--- src/rtl/prog_loader_pkg.sv ---
// prog_loader_pkg: shared types and constants for the boot-time program loader.
//   state_e    - loader FSM states (S_SUM only reachable with PROG_LOADER_CHECKSUM_EN)
//   WORD_BYTES - bytes per header, data word and checksum trailer (little-endian)
package prog_loader_pkg;

  typedef enum logic [2:0] {
    S_LEN,
    S_DATA,
    S_SUM,
    S_HOLD,
    S_DONE,
    S_ERR
  } state_e;

  localparam int unsigned WORD_BYTES = 4;

endpackage

--- src/rtl/byte_to_word.sv ---
// byte_to_word: little-endian shift-in assembler shared by header, data and trailer phases.
// Ports:
//   clk        - system clock
//   reset      - synchronous active-high reset, discards any partial word
//   byte_valid - a byte is accepted this cycle
//   byte_data  - the accepted byte
//   word       - assembled word, valid only while word_valid is high
//   word_valid - combinational pulse on the accept of the last byte of a word
module byte_to_word
  import prog_loader_pkg::*;
(
  input  logic        clk,
  input  logic        reset,
  input  logic        byte_valid,
  input  logic [7:0]  byte_data,
  output logic [31:0] word,
  output logic        word_valid
);

  logic [1:0]  idx_q;
  logic [23:0] shift_q;

  // Bytes enter at the top and move down, so after three bytes shift_q holds {b2, b1, b0}.
  always_ff @(posedge clk) begin
    if (reset) begin
      idx_q   <= 2'd0;
      shift_q <= 24'd0;
    end else if (byte_valid) begin
      idx_q   <= idx_q + 2'd1;
      shift_q <= {byte_data, shift_q[23:8]};
    end
  end

  assign word       = {byte_data, shift_q};
  assign word_valid = byte_valid && (idx_q == 2'(WORD_BYTES - 1));

endmodule

--- src/rtl/prog_loader.sv ---
// prog_loader: boot-time program loader feeding the cpu instruction memory.
// Stream format: 32-bit LE length N, then N LE instruction words (and, when the build defines
// PROG_LOADER_CHECKSUM_EN, a 32-bit LE trailer equal to the mod-2^32 sum of the words).
// The cpu is held in reset until the image is written plus RESET_HOLD cycles.
// Ports:
//   clk, reset            - clock, synchronous active-high reset
//   in_valid/in_data/in_ready - byte stream handshake
//   imem_we/imem_waddr/imem_wdata - imem write port, one pulse per word
//   cpu_reset             - active-high cpu reset
//   done                  - image loaded and cpu released (sticky)
//   error                 - load aborted (sticky)
//   word_count            - words written so far
module prog_loader
  import prog_loader_pkg::*;
#(
  parameter int unsigned ADDR_WIDTH = 11,
  parameter int unsigned RESET_HOLD = 4
) (
  input  logic                  clk,
  input  logic                  reset,
  input  logic                  in_valid,
  input  logic [7:0]            in_data,
  output logic                  in_ready,
  output logic                  imem_we,
  output logic [ADDR_WIDTH-1:0] imem_waddr,
  output logic [31:0]           imem_wdata,
  output logic                  cpu_reset,
  output logic                  done,
  output logic                  error,
  output logic [ADDR_WIDTH:0]   word_count
);

  localparam logic [31:0] CAPACITY = 32'(1) << ADDR_WIDTH;

`ifdef PROG_LOADER_CHECKSUM_EN
  localparam state_e AFTER_DATA = S_SUM;
`else
  localparam state_e AFTER_DATA = S_HOLD;
`endif

  state_e                state_q, state_d;
  logic                  in_ready_q, in_ready_d;
  logic                  we_q, we_d;
  logic [ADDR_WIDTH-1:0] waddr_q, waddr_d;
  logic [31:0]           wdata_q, wdata_d;
  logic                  cpu_reset_q, cpu_reset_d;
  logic                  done_q, done_d;
  logic                  error_q, error_d;
  logic [ADDR_WIDTH:0]   count_q, count_d;
  logic [ADDR_WIDTH:0]   len_q, len_d;
  logic [3:0]            hold_q, hold_d;
`ifdef PROG_LOADER_CHECKSUM_EN
  logic [31:0]           sum_q, sum_d;
`endif

  logic        accept;
  logic [31:0] word;
  logic        word_valid;

  assign accept = in_valid && in_ready_q;

  byte_to_word u_byte_to_word (
    .clk        (clk),
    .reset      (reset),
    .byte_valid (accept),
    .byte_data  (in_data),
    .word       (word),
    .word_valid (word_valid)
  );

  always_comb begin
    state_d = state_q;
    we_d    = 1'b0;
    waddr_d = waddr_q;
    wdata_d = wdata_q;
    count_d = count_q;
    len_d   = len_q;
    hold_d  = hold_q;
`ifdef PROG_LOADER_CHECKSUM_EN
    sum_d   = sum_q;
`endif

    unique case (state_q)
      S_LEN: begin
        if (word_valid) begin
          if (word == 32'd0) begin
            state_d = AFTER_DATA;
          end else if (word > CAPACITY) begin
            state_d = S_ERR;
          end else begin
            state_d = S_DATA;
            len_d   = word[ADDR_WIDTH:0];
          end
        end
      end
      S_DATA: begin
        if (word_valid) begin
          we_d    = 1'b1;
          wdata_d = word;
          waddr_d = count_q[ADDR_WIDTH-1:0];
          count_d = count_q + 1'b1;
`ifdef PROG_LOADER_CHECKSUM_EN
          sum_d   = sum_q + word;
`endif
          if (count_d == len_q) state_d = AFTER_DATA;
        end
      end
      S_SUM: begin
`ifdef PROG_LOADER_CHECKSUM_EN
        if (word_valid) state_d = (word == sum_q) ? S_HOLD : S_ERR;
`else
        state_d = S_ERR;
`endif
      end
      S_HOLD: begin
        // Counting to RESET_HOLD inclusive puts the release RESET_HOLD+1 edges after entry.
        if (hold_q == 4'(RESET_HOLD)) state_d = S_DONE;
        else                          hold_d  = hold_q + 4'd1;
      end
      S_DONE: state_d = S_DONE;
      S_ERR:  state_d = S_ERR;
      default: state_d = S_ERR;
    endcase

    // Outputs are registered from the next state so they change with the state itself.
    in_ready_d  = (state_d == S_LEN) || (state_d == S_DATA) || (state_d == S_SUM);
    cpu_reset_d = (state_d != S_DONE);
    done_d      = (state_d == S_DONE);
    error_d     = (state_d == S_ERR);
  end

  always_ff @(posedge clk) begin
    if (reset) begin
      state_q     <= S_LEN;
      in_ready_q  <= 1'b0;
      we_q        <= 1'b0;
      waddr_q     <= '0;
      wdata_q     <= 32'd0;
      cpu_reset_q <= 1'b1;
      done_q      <= 1'b0;
      error_q     <= 1'b0;
      count_q     <= '0;
      len_q       <= '0;
      hold_q      <= 4'd0;
`ifdef PROG_LOADER_CHECKSUM_EN
      sum_q       <= 32'd0;
`endif
    end else begin
      state_q     <= state_d;
      in_ready_q  <= in_ready_d;
      we_q        <= we_d;
      waddr_q     <= waddr_d;
      wdata_q     <= wdata_d;
      cpu_reset_q <= cpu_reset_d;
      done_q      <= done_d;
      error_q     <= error_d;
      count_q     <= count_d;
      len_q       <= len_d;
      hold_q      <= hold_d;
`ifdef PROG_LOADER_CHECKSUM_EN
      sum_q       <= sum_d;
`endif
    end
  end

  assign in_ready   = in_ready_q;
  assign imem_we    = we_q;
  assign imem_waddr = waddr_q;
  assign imem_wdata = wdata_q;
  assign cpu_reset  = cpu_reset_q;
  assign done       = done_q;
  assign error      = error_q;
  assign word_count = count_q;

endmodule

--- config.mk ---
export PLATFORM = ihp-sg13g2
export DESIGN_NAME = prog_loader
export DESIGN_NICKNAME = d
export VERILOG_FILES = /design/src/rtl/prog_loader_pkg.sv /design/src/rtl/byte_to_word.sv /design/src/rtl/prog_loader.sv
export SDC_FILE = /design/constraint.sdc
export NUM_CORES = 1
export LEC_CHECK = 0
export ABC_AREA = 1
export BUFFER_PORTS_ARGS = -buffer_cell sg13g2_buf_2
export CORE_MARGIN = 20
export CORE_UTILIZATION = 55
export CTS_CLUSTER_DIAMETER = 100
export DETAILED_ROUTE_END_ITERATION = 7
export PLACE_DENSITY = 0.81
export REMOVE_ABC_BUFFERS = 1
export SLEW_MARGIN = 20
export SYNTH_ARGS = -nofsm -noshare
export SYNTH_HDL_FRONTEND = slang
export SYNTH_SLANG_ARGS = --single-unit
--- constraint.sdc ---
create_clock -name clk -period 3.05 [get_ports clk]
set_clock_uncertainty 0.1 [all_clocks]
set_input_delay 0.1525 -clock clk [delete_from_list [all_inputs] [get_ports clk]]
set_output_delay 0.1525 -clock clk [all_outputs]
set_load 0.05 [all_outputs]
==> results of run 1 <==
how the worst max path moves through the flow:
stage / from / end
floorplan: in_ready / word_count[11]
detailed placement: in_valid / word_count[3]
CTS: in_ready / word_count[3]
finish: in_ready / imem_wdata[0]
global route: in_ready / in_ready
global placement: word_count[0] / in_ready
repair_timing:
item,CTS,global route
hold endpoints to repair,19,0
resized for setup,0,0
hold buffers,9,0
per-stage QoR:
stage                     power (mW)  util, %   TNS, ns  area (um2)
after floorplan                 1.97        -  -0.00127        9140
after global placement          1.99     66.7         0       10100
after detailed placement        2.00     66.7         0       10100
after CTS                       2.72     70.5         0       10600
after global routing            2.78     70.5         0       10600
final                           2.71     70.5         0       10600
cell usage in the layout, fill, tap and decap left out, drive strengths merged, types with 7 or more instances in the layout:
cell type	instances
nor2	21
o21ai	90
dlygate4sd3	9
nand2	52
dfrbpq	105
nor3	14
nor4	7
nand3	16
xnor2	9
buf	128
tiehi	105
inv	80
a21oi	94
kinds of logic (layout without fill, tap and decap cells):
family,count (synthesis),after routing
DFF,105,105
and+or+nand+nor,120,120
buffers and inverters,105,217
AOI/OAI and AO/OA,186,186
other,1,105
xor gates and xnor gates,9,9
power by group:
part	internal [mW]	switching [mW]
logic	0.0268	0.0615
registers	1.88	0.0120
clock network	0.403	0.323
routing by layer:
layer / wire (um) / share of wire, % / track usage (%) / up-vias
Metal2: 9070 / 57 / 22.0 / 1778
Metal1: - / - / - / 2164
Metal4: 632 / 4.0 / 0.236 / 2
Metal5: 11 / 0.069 / 0 / -
Metal3: 6250 / 39 / 11.5 / 130
sequential cells by signal (all words and copies together), names as in the netlist:
register and cells:
imem_wdata 32, hold_q 4, done 1, word_count 12
len_q 12, in_ready 1, state_q 3, u_byte_to_word.shift_q 24
imem_waddr 11, cpu_reset 1, u_byte_to_word.idx_q 2, imem_we 1
error 1
critical path: cells and delay by family, from the launching register on:
family	cells	cell delay [ns]
AO/OA/AOI/OAI	2	0.19
buffers and inverters	5	0.86
flip-flops	1	0.18
AND/OR/NAND/NOR	3	0.54
final cells by class:
class,instances,area [um2],area share [%]
flip-flops and latches,105,5140,48.3
multi-input cells,315,2830,26.6
repair buffers,120,1080,10.1
tie cells,105,762,7.16
inverters,73,397,3.73
clock buffers,17,392,3.68
clock inverters,7,38.1,0.358
==> results.yml, run 1 <==
cts:
  clk_latency_ns: 0.34
  clk_pin_slew_ns: 0.04
  cts_buffer_depth: 2
  htreeDepth: 4
  cts-buffers-inserted: 17
  cts_sinks: 105
  cts_tree: "done"
  cts_root_buf: "buf_4"
  cts_setup_buffers: 0
sta:
  hold_viol: 0
  worstMarginPinSlew_ns: 0.314
  setup_viol_count_final: 0
  fin_ws_ns: 1.06
  finalCriticalPeriod_ns: 1.99
  fmax_mhz: 502
  whs_ns: 0.0876
  relSlewSlack_pct: 87.5
  rsz0062_at_grt: "false"
  fin_crit_sh_pct: 65.3
  slew_violations: 0
  fanout_violations: 1
logic_synthesis:
  yosysMostFrequentCell: "dfrbpq_1"
  synthTopCellsByCount: "105 x dfrbpq_1, 94 x a21oi_1, 90 x o21ai_1"
  synth_xor_area_share_pct: 1.51
  syn_inst: 526
  yosysWarnings: 1
  synth-simple-area-share_pct: 11.7
  ys.flop_type: "dfrbpq_1"
  syn_avg_cell_area_um2: 16.4
  synth_compound_area_share_pct: 19.6
  ys_seq_elements: 105
  synth_area_leaders: "dfrbpq_1 60%, a21oi_1 9.9%, o21ai_1 9.5%, inv_1 4.6%, nand2_1 4.0%"
  syn_area_um2: 8630
  muxShareOfSynthArea_pct: 0
  synth_top_area_cell: "dfrbpq_1"
  synth_seq_area_share_pct: 59.6
  synth_top_area_share_pct: 59.6
  synth_cell_types: 21
  synth_comb_area_leader: "compound AO/OA/AOI/OAI gates"
final_layout:
  area_delta_synth_final_pct: 23.3
  fillers: 709
  fin_cells: 742
  diodes: 0
  nets: 748
  final_layout_size_suffix_gt1_share_pct: 12.5
global_route:
  antenna_found_initial: 0
  track_usage_pct: 8.13
  grt_overflow: 0
  grt_max_degree: 17
  grt_pass1_wl_um: 25300
  grt_pass1_vias: 3997
pwr:
  irDropWorstVdd_mv: 6.38
  p_per_area_nw_per_um2: 255
  p_leak_nw: 333
floorplan:
  core-area_um2: 15100
  initial_core_util_pct: 57.2
  die_area_um2: 27300
  n_tap_cell: 0
  die_h_um: 165
  rows: 32
  die_x_um: 165
  io_pins: 71
route:
  via_per_inst: 5.49
  drc: 0
  drt_iter0_drc: 198
  first_pass_iters: 4
  totalWireLength_um: 16000
  wire_per_inst_um: 21.5
  vias: 4074
  ant_nets: 0
worst_setup_path:
  r2r-end: "imem_wdata[0]"
  crit_path_frequent_cell: "buf_1"
  cp_slowest_cell: "nand2_1"
  critPathLaunchType: "flop"
  reg2reg_depth: 10
  crit-reg2reg-launch: "in_ready"
  endpoint_kind: "flop"
  r2r_slack_ns: 1.06
  slowest_delay_ns: 0.24
  path_cells: "nand2_1 -> nor2_1 -> nand2_1 -> buf_1 -> inv_1 -> buf_1 -> buf_1 -> buf_1 -> o21ai_1 -> a21oi_1"
  path_class: "reg2reg"
  crit_arrival_ns: 2.11
  worstPathRequired_ns: 3.16
  critPathMaxFanout: 8
place:
  io_buffer_count: 70
  place_inst: 709
  gp_congestion: 0.517
  place_hpwl_um: 12600
  pre_cts_slack_ns: 1.04
status:
  status: "finished, violations left"
  violations: "max-fanout violations"
min_path:
  hold_path_end: "u_byte_to_word.idx_q[1]"
  worstHoldPathType: "in2reg"
  holdPathStages: 5
  hold_start: "in_valid"
run:
  cap_violations: 0
No activity file was read; power rests on OpenSTA's default activity.
==> run 2, diff against run 1 <==
Clock period 3.05 ns to 2 ns, I/O delays scaled along.
==> run 2 against run 1 <==
Against the previous run: first-iteration DRC count increased by 42%; design area increased by 0.82%; hold slack better by 0.10 ns; the flow still finishes with violations (max-fanout violations); sequential share of layout area decreased by 0.39 points; final cell count up 1.2%; wire length decreased by 0.55%; global-route usage down 0.15 points; flip-flop and latch count unchanged; combinational power grew 56%.
==> results.yml, run 2 (synthesis gave the netlist of run 1 again) <==
route:
  drc: 0
  ant_nets: 0
  drt_iter0_drc: 282
  first_pass_iters: 5
  vias: 4124
  wire_per_inst_um: 21.1
  totalWireLength_um: 15900
  via_per_inst: 5.49
worst_setup_path:
  r2r-end: "state_q[1]"
  worstPathRequired_ns: 2.11
  crit_path_start: "word_count[0]"
  r2r_slack_ns: 0.22
  critPathMaxFanout: 8
  crit_arrival_ns: 1.89
  reg2reg_depth: 12
  path_class: "reg2reg"
  crit-reg2reg-launch: "word_count[0]"
  endpoint: "state_q[1]"
  endpoint_kind: "flop"
  critPathLaunchType: "flop"
floorplan:
  io_pins: 71
  rows: 32
  die_h_um: 165
  die_area_um2: 27300
  die_x_um: 165
  initial_core_util_pct: 57.2
  n_tap_cell: 0
  core-area_um2: 15100
final_layout:
  fillers: 727
  layout_common_cells: "105 x dfrbpq_1, 105 x tiehi, 94 x a21oi_1"
  largest_reg_flops: 32
  area_delta_synth_final_pct: 24.3
  final_layout_size_suffix_gt1_share_pct: 12.9
  nets: 757
  diodes: 0
  design_area_um2: 10700
  fin_cells: 751
global_route:
  busiest_layer: "Metal2"
  track_usage_pct: 7.97
  grt_max_degree: 17
  grt_pass1_vias: 4008
  antenna_found_initial: 0
  use_metal3_pct: 11.3
  use_metal4_pct: 0
  grt_pass1_wl_um: 24800
  grt_overflow: 0
  global_route.usage.metal2_pct: 21.8
min_path:
  worstHoldPathType: "reg2reg"
sta:
  whs_ns: 0.190
  rsz0062_at_grt: "false"
  fin_crit_sh_pct: 89.0
  slew_violations: 0
  finalCriticalPeriod_ns: 1.78
  fin_ws_ns: 0.220
  setup_viol_count_final: 0
  fmax_mhz: 562
  hold_viol: 0
  worstMarginPinSlew_ns: 0.282
  finalSetupTns_ns: 0
  fanout_violations: 1
  relSlewSlack_pct: 88.7
pwr:
  p_leak_nw: 325
  p_per_area_nw_per_um2: 385
  irDropWorstVdd_mv: 4.28
cts:
  htreeDepth: 4
  cts_sinks: 105
  cts-buffers-inserted: 17
  clk_pin_slew_ns: 0.04
  cts_root_buf: "buf_4"
  cts_setup_buffers: 0
  cts_resized: 0
  cts_tree: "done"
  cts_buffer_depth: 2
  clk_latency_ns: 0.34
place:
  place_hpwl_um: 12500
  pre_cts_slack_ns: 0.257
  gp_congestion: 0.518
  io_buffer_count: 70
  place_inst: 717
  placed_area_um2: 10100
run:
  cap_violations: 0
status:
  violations: "max-fanout violations"
  status: "finished, violations left"
run 2: cell types whose count changed in the layout (fill, tap and decap cells not counted), sizes merged:
| cell | delta |
|---|---|
| buf | +8 |
| dlygate4sd3 | +1 |
run 2: worst max-delay path: stages (launching register included):
cell and delay (ns):
dfrbpq_1 0.29, nand2_2 0.12, nor3_2 0.14, nand4_1 0.29
nor2_1 0.11, nand2_1 0.10, nand2_1 0.07, nand2_1 0.05
nand2_1 0.04, nand3_1 0.09, nor2b_1 0.07, nand3_1 0.11
a21oi_1 0.08
run 2: worst min-delay path by stage:
stage                   start        endpoint  cells after the start
2_1_floorplan           reset       len_q[11]                      1
3_3_place_gp            reset   imem_waddr[0]                      2
3_5_place_dp            reset   imem_waddr[0]                      2
4_1_cts                 reset   imem_waddr[0]                      3
5_1_grt                 reset   imem_waddr[0]                      3
6_report       imem_wdata[10]  imem_wdata[10]                      2
run 2: power breakdown:
group          internal (mW)  switching (mW)
clock                  0.614           0.485
combinational         0.0426          0.0957
sequential              2.87          0.0178
run 2: metrics by stage:
step / utilization [%] / total power, mW
floorplan: - / 3.00
global placement: 67.2 / 3.04
detailed placement: 67.2 / 3.04
CTS: 71.1 / 4.15
global route: 71.1 / 4.25
finish: 71.1 / 4.13
run 2: final cells by class:
cell class | instances | area, um2 | area share [%]
Sequential cell | 105 | 5140 | 47.9
Timing Repair Buffer | 129 | 1170 | 10.9
Inverter | 73 | 397 | 3.70
Tie cell | 105 | 762 | 7.10
Clock buffer | 17 | 392 | 3.65
Multi-Input combinational cell | 315 | 2830 | 26.4
Clock inverter | 7 | 38.1 | 0.355
run 2: per-layer routing:
layer   routed length [um]  vias up
Metal5                   2        -
Metal4                 562        2
Metal3                6370      123
Metal2                8940     1812
Metal1                   -     2187
run 2: what timing repair did:
| item | in CTS | in global routing |
|---|---|---|
| hold buffers | 10 | 0 |
| setup endpoints to repair | 0 | 0 |
| endpoints found under the hold margin | 23 | 0 |
==> run 3, diff against run 2 <==
Settings changed: ABC_AREA 1 to unset, GPL_ROUTABILITY_DRIVEN set to 0.
==> run 3 against run 2 <==
Against the previous run: the flow still finishes with violations (max-fanout violations); hold slack got worse by 0.17 ns; maximum frequency fell by 1.3%; worst setup slack got worse by 0.024 ns; power fell by 1.4%; design area rose by 2.7%; sequential share of layout area fell by 1.2 points; sequential power barely moved; synthesized cell count rose by 0.95%; register-to-register slack got worse by 0.02 ns; flip-flop and latch count did not move.
==> results.yml, run 3 <==
logic_synthesis:
  ys_seq_elements: 105
  syn_area_um2: 9080
  synth_area_leaders: "dfrbpq_1 57%, nand2_1 12%, a21oi_1 7.4%, xor2_1 3.0%, mux2_1 2.4%"
  ys.flop_type: "dfrbpq_1"
  syn_avg_cell_area_um2: 17.1
  yosysWarnings: 1
  synth_seq_area_share_pct: 56.6
  synth_top_area_share_pct: 56.6
  yosysMostFrequentCell: "nand2_1"
  syn_inst: 531
  synth_cell_types: 31
  synth_top_area_cell: "dfrbpq_1"
  synthTopCellsByCount: "149 x nand2_1, 105 x dfrbpq_1, 74 x a21oi_1"
cts:
  cts_sinks: 105
  cts-buffers-inserted: 17
  htreeDepth: 4
  cts_root_buf: "buf_4"
  cts_resized: 0
  clk_latency_ns: 0.34
  clk_pin_slew_ns: 0.04
  cts_tree: "done"
  cts_buffer_depth: 2
worst_setup_path:
  cp_top_family: "simple AND/OR/NAND/NOR gates"
  crit-reg2reg-launch: "u_byte_to_word.idx_q[1]"
  critPathMaxFanout: 7
  slowest_delay_ns: 0.32
  r2r_slack_ns: 0.20
  reg2reg_depth: 7
  cp_slowest_cell: "nand4_1"
  path_class: "reg2reg"
  r2r-end: "len_q[5]"
  endpoint_kind: "flop"
  critPathBufInv: 1
  critPathLaunchType: "flop"
  path_cells: "nor2b_1 -> nand4_1 -> nor3_2 -> nand3b_1 -> buf_2 -> mux2_1 -> and2_1"
  crit_arrival_ns: 1.92
  worstPathRequired_ns: 2.12
status:
  violations: "max-fanout violations"
  status: "finished, violations left"
floorplan:
  rows: 33
  die_h_um: 169
  n_tap_cell: 0
  core-area_um2: 16000
  io_pins: 71
  die_area_um2: 28400
  die_x_um: 169
  initial_core_util_pct: 56.8
min_path:
  hold_path_end: "u_byte_to_word.idx_q[1]"
  holdPathStages: 5
  hold_start: "in_valid"
  worstHoldPathType: "in2reg"
final_layout:
  nets: 751
  seq_area_um2: 5140
  layout_common_cells: "149 x nand2_1, 105 x dfrbpq_1, 105 x tiehi"
  final_common_cell: "nand2_1"
  utilization_pct: 68.9
  multi_input_area_um2: 3520
  final_layout_size_suffix_gt1_share_pct: 12.5
  largest_reg_flops: 32
  diodes: 0
  area_delta_synth_final_pct: 21.3
  fillers: 782
pwr:
  seq_power_share_pct: 70.2
  power_mw: 4.07
  p_leak_nw: 361
  p_comb_share_pct: 2.6
  intPower_mw: 3.50
  p_per_area_nw_per_um2: 370
  swShare_pct: 14.2
  clock_power_share_pct: 27.2
  irDropWorstVdd_mv: 10.4
  power_switching_mw: 0.577
global_route:
  antenna_found_initial: 0
  grt_max_degree: 17
  grt_overflow: 0
  grt_pass1_vias: 4057
  track_usage_pct: 7.96
  grt_pass1_wl_um: 26200
sta:
  fmax_mhz: 554
  fin_crit_sh_pct: 90.2
  finalCriticalPeriod_ns: 1.80
  setup_viol_count_final: 0
  hold_viol: 0
  slew_violations: 0
  rsz0062_at_grt: "false"
  fanout_violations: 1
  worstMarginPinSlew_ns: 0.336
  relSlewSlack_pct: 86.6
route:
  drt_iter0_drc: 227
  totalWireLength_um: 16200
  vias: 4057
  wire_per_inst_um: 21.7
  first_pass_iters: 4
  via_per_inst: 5.45
  ant_nets: 0
  drc: 0
run:
  cap_violations: 0
place:
  io_buffer_count: 70
  place_hpwl_um: 12900
run 3: repair_timing:
| action | CTS | global route |
|---|---|---|
| hold buffers | 9 | 0 |
| setup buffers | 0 | 0 |
| hold endpoints to repair | 24 | 0 |
run 3: how the worst max path moves through the flow:
stage	cells past startpoint	slack [ns]	startpoint	endpoint
after floorplan	6	-0.05	in_ready	in_ready
after global placement	7	0.31	u_byte_to_word.shift_q[16]	len_q[6]
after detailed placement	7	0.24	u_byte_to_word.shift_q[16]	len_q[5]
after CTS	7	0.22	u_byte_to_word.idx_q[1]	len_q[5]
after global routing	7	0.07	u_byte_to_word.idx_q[1]	len_q[5]
final	7	0.20	u_byte_to_word.idx_q[1]	len_q[5]
run 3: power groups by stage:
stage	sequential [mW]	clock, mW	combinational [mW]
final	2.86	1.11	0.105
after detailed placement	2.89	0	0.0892
after global placement	2.89	0	0.0866
after global routing	2.86	1.20	0.119
after floorplan	2.89	0	0.0437
after CTS	2.86	1.14	0.100
run 3: logic make-up after synthesis:
logic type / Yosys count / share of synthesized area, %
xor+xnor: 33 / 5.27
mux: 12 / 2.40
other cells: 1 / 0.0799
flops: 105 / 56.6
simple gates: 248 / 22.3
buf+inv: 46 / 4.51
compound gates: 86 / 8.79
run 3: layout make-up:
cell class              count  area share, %
flip-flops and latches    105           46.7
multi-input cells         379           32.0
repair buffers            127           10.3
tie cells                 105           6.91
clock buffers              17           3.56
clock inverters             7          0.346
inverters                   5          0.247
run 3: worst reg2reg max path: cells and delay by family (launching register included):
family,cells,stage delay [ns]
and+or+nand+nor,5,1.06
muxes,1,0.15
buffers and inverters,1,0.20
DFF,1,0.19
run 3: per-stage QoR:
| step | setup WS [ns] | TNS, ns | hold slack [ns] | instance area [um2] | instances |
|---|---|---|---|---|---|
| 2_1_floorplan | -0.0458 | -0.126 | 0.0527 | 9450 | 594 |
| 3_3_place_gp | 0.311 | 0 | 0.185 | 10400 | 712 |
| 3_5_place_dp | 0.241 | 0 | 0.190 | 10400 | 712 |
| 4_1_cts | 0.220 | 0 | 0.00763 | 11000 | 745 |
| 5_1_grt | 0.0671 | 0 | 0.0215 | 11000 | 745 |
| 6_report | 0.196 | 0 | 0.0240 | 11000 | 745 |
run 3: routing by layer:
layer,wire length [um],vias to the layer above,share of wire [%],global-route usage [%]
Metal5,0,-,0,0
Metal1,-,2151,-,-
Metal4,608,0,3.8,0.0322
Metal2,9040,1804,56,21.6
Metal3,6520,102,40,11.5
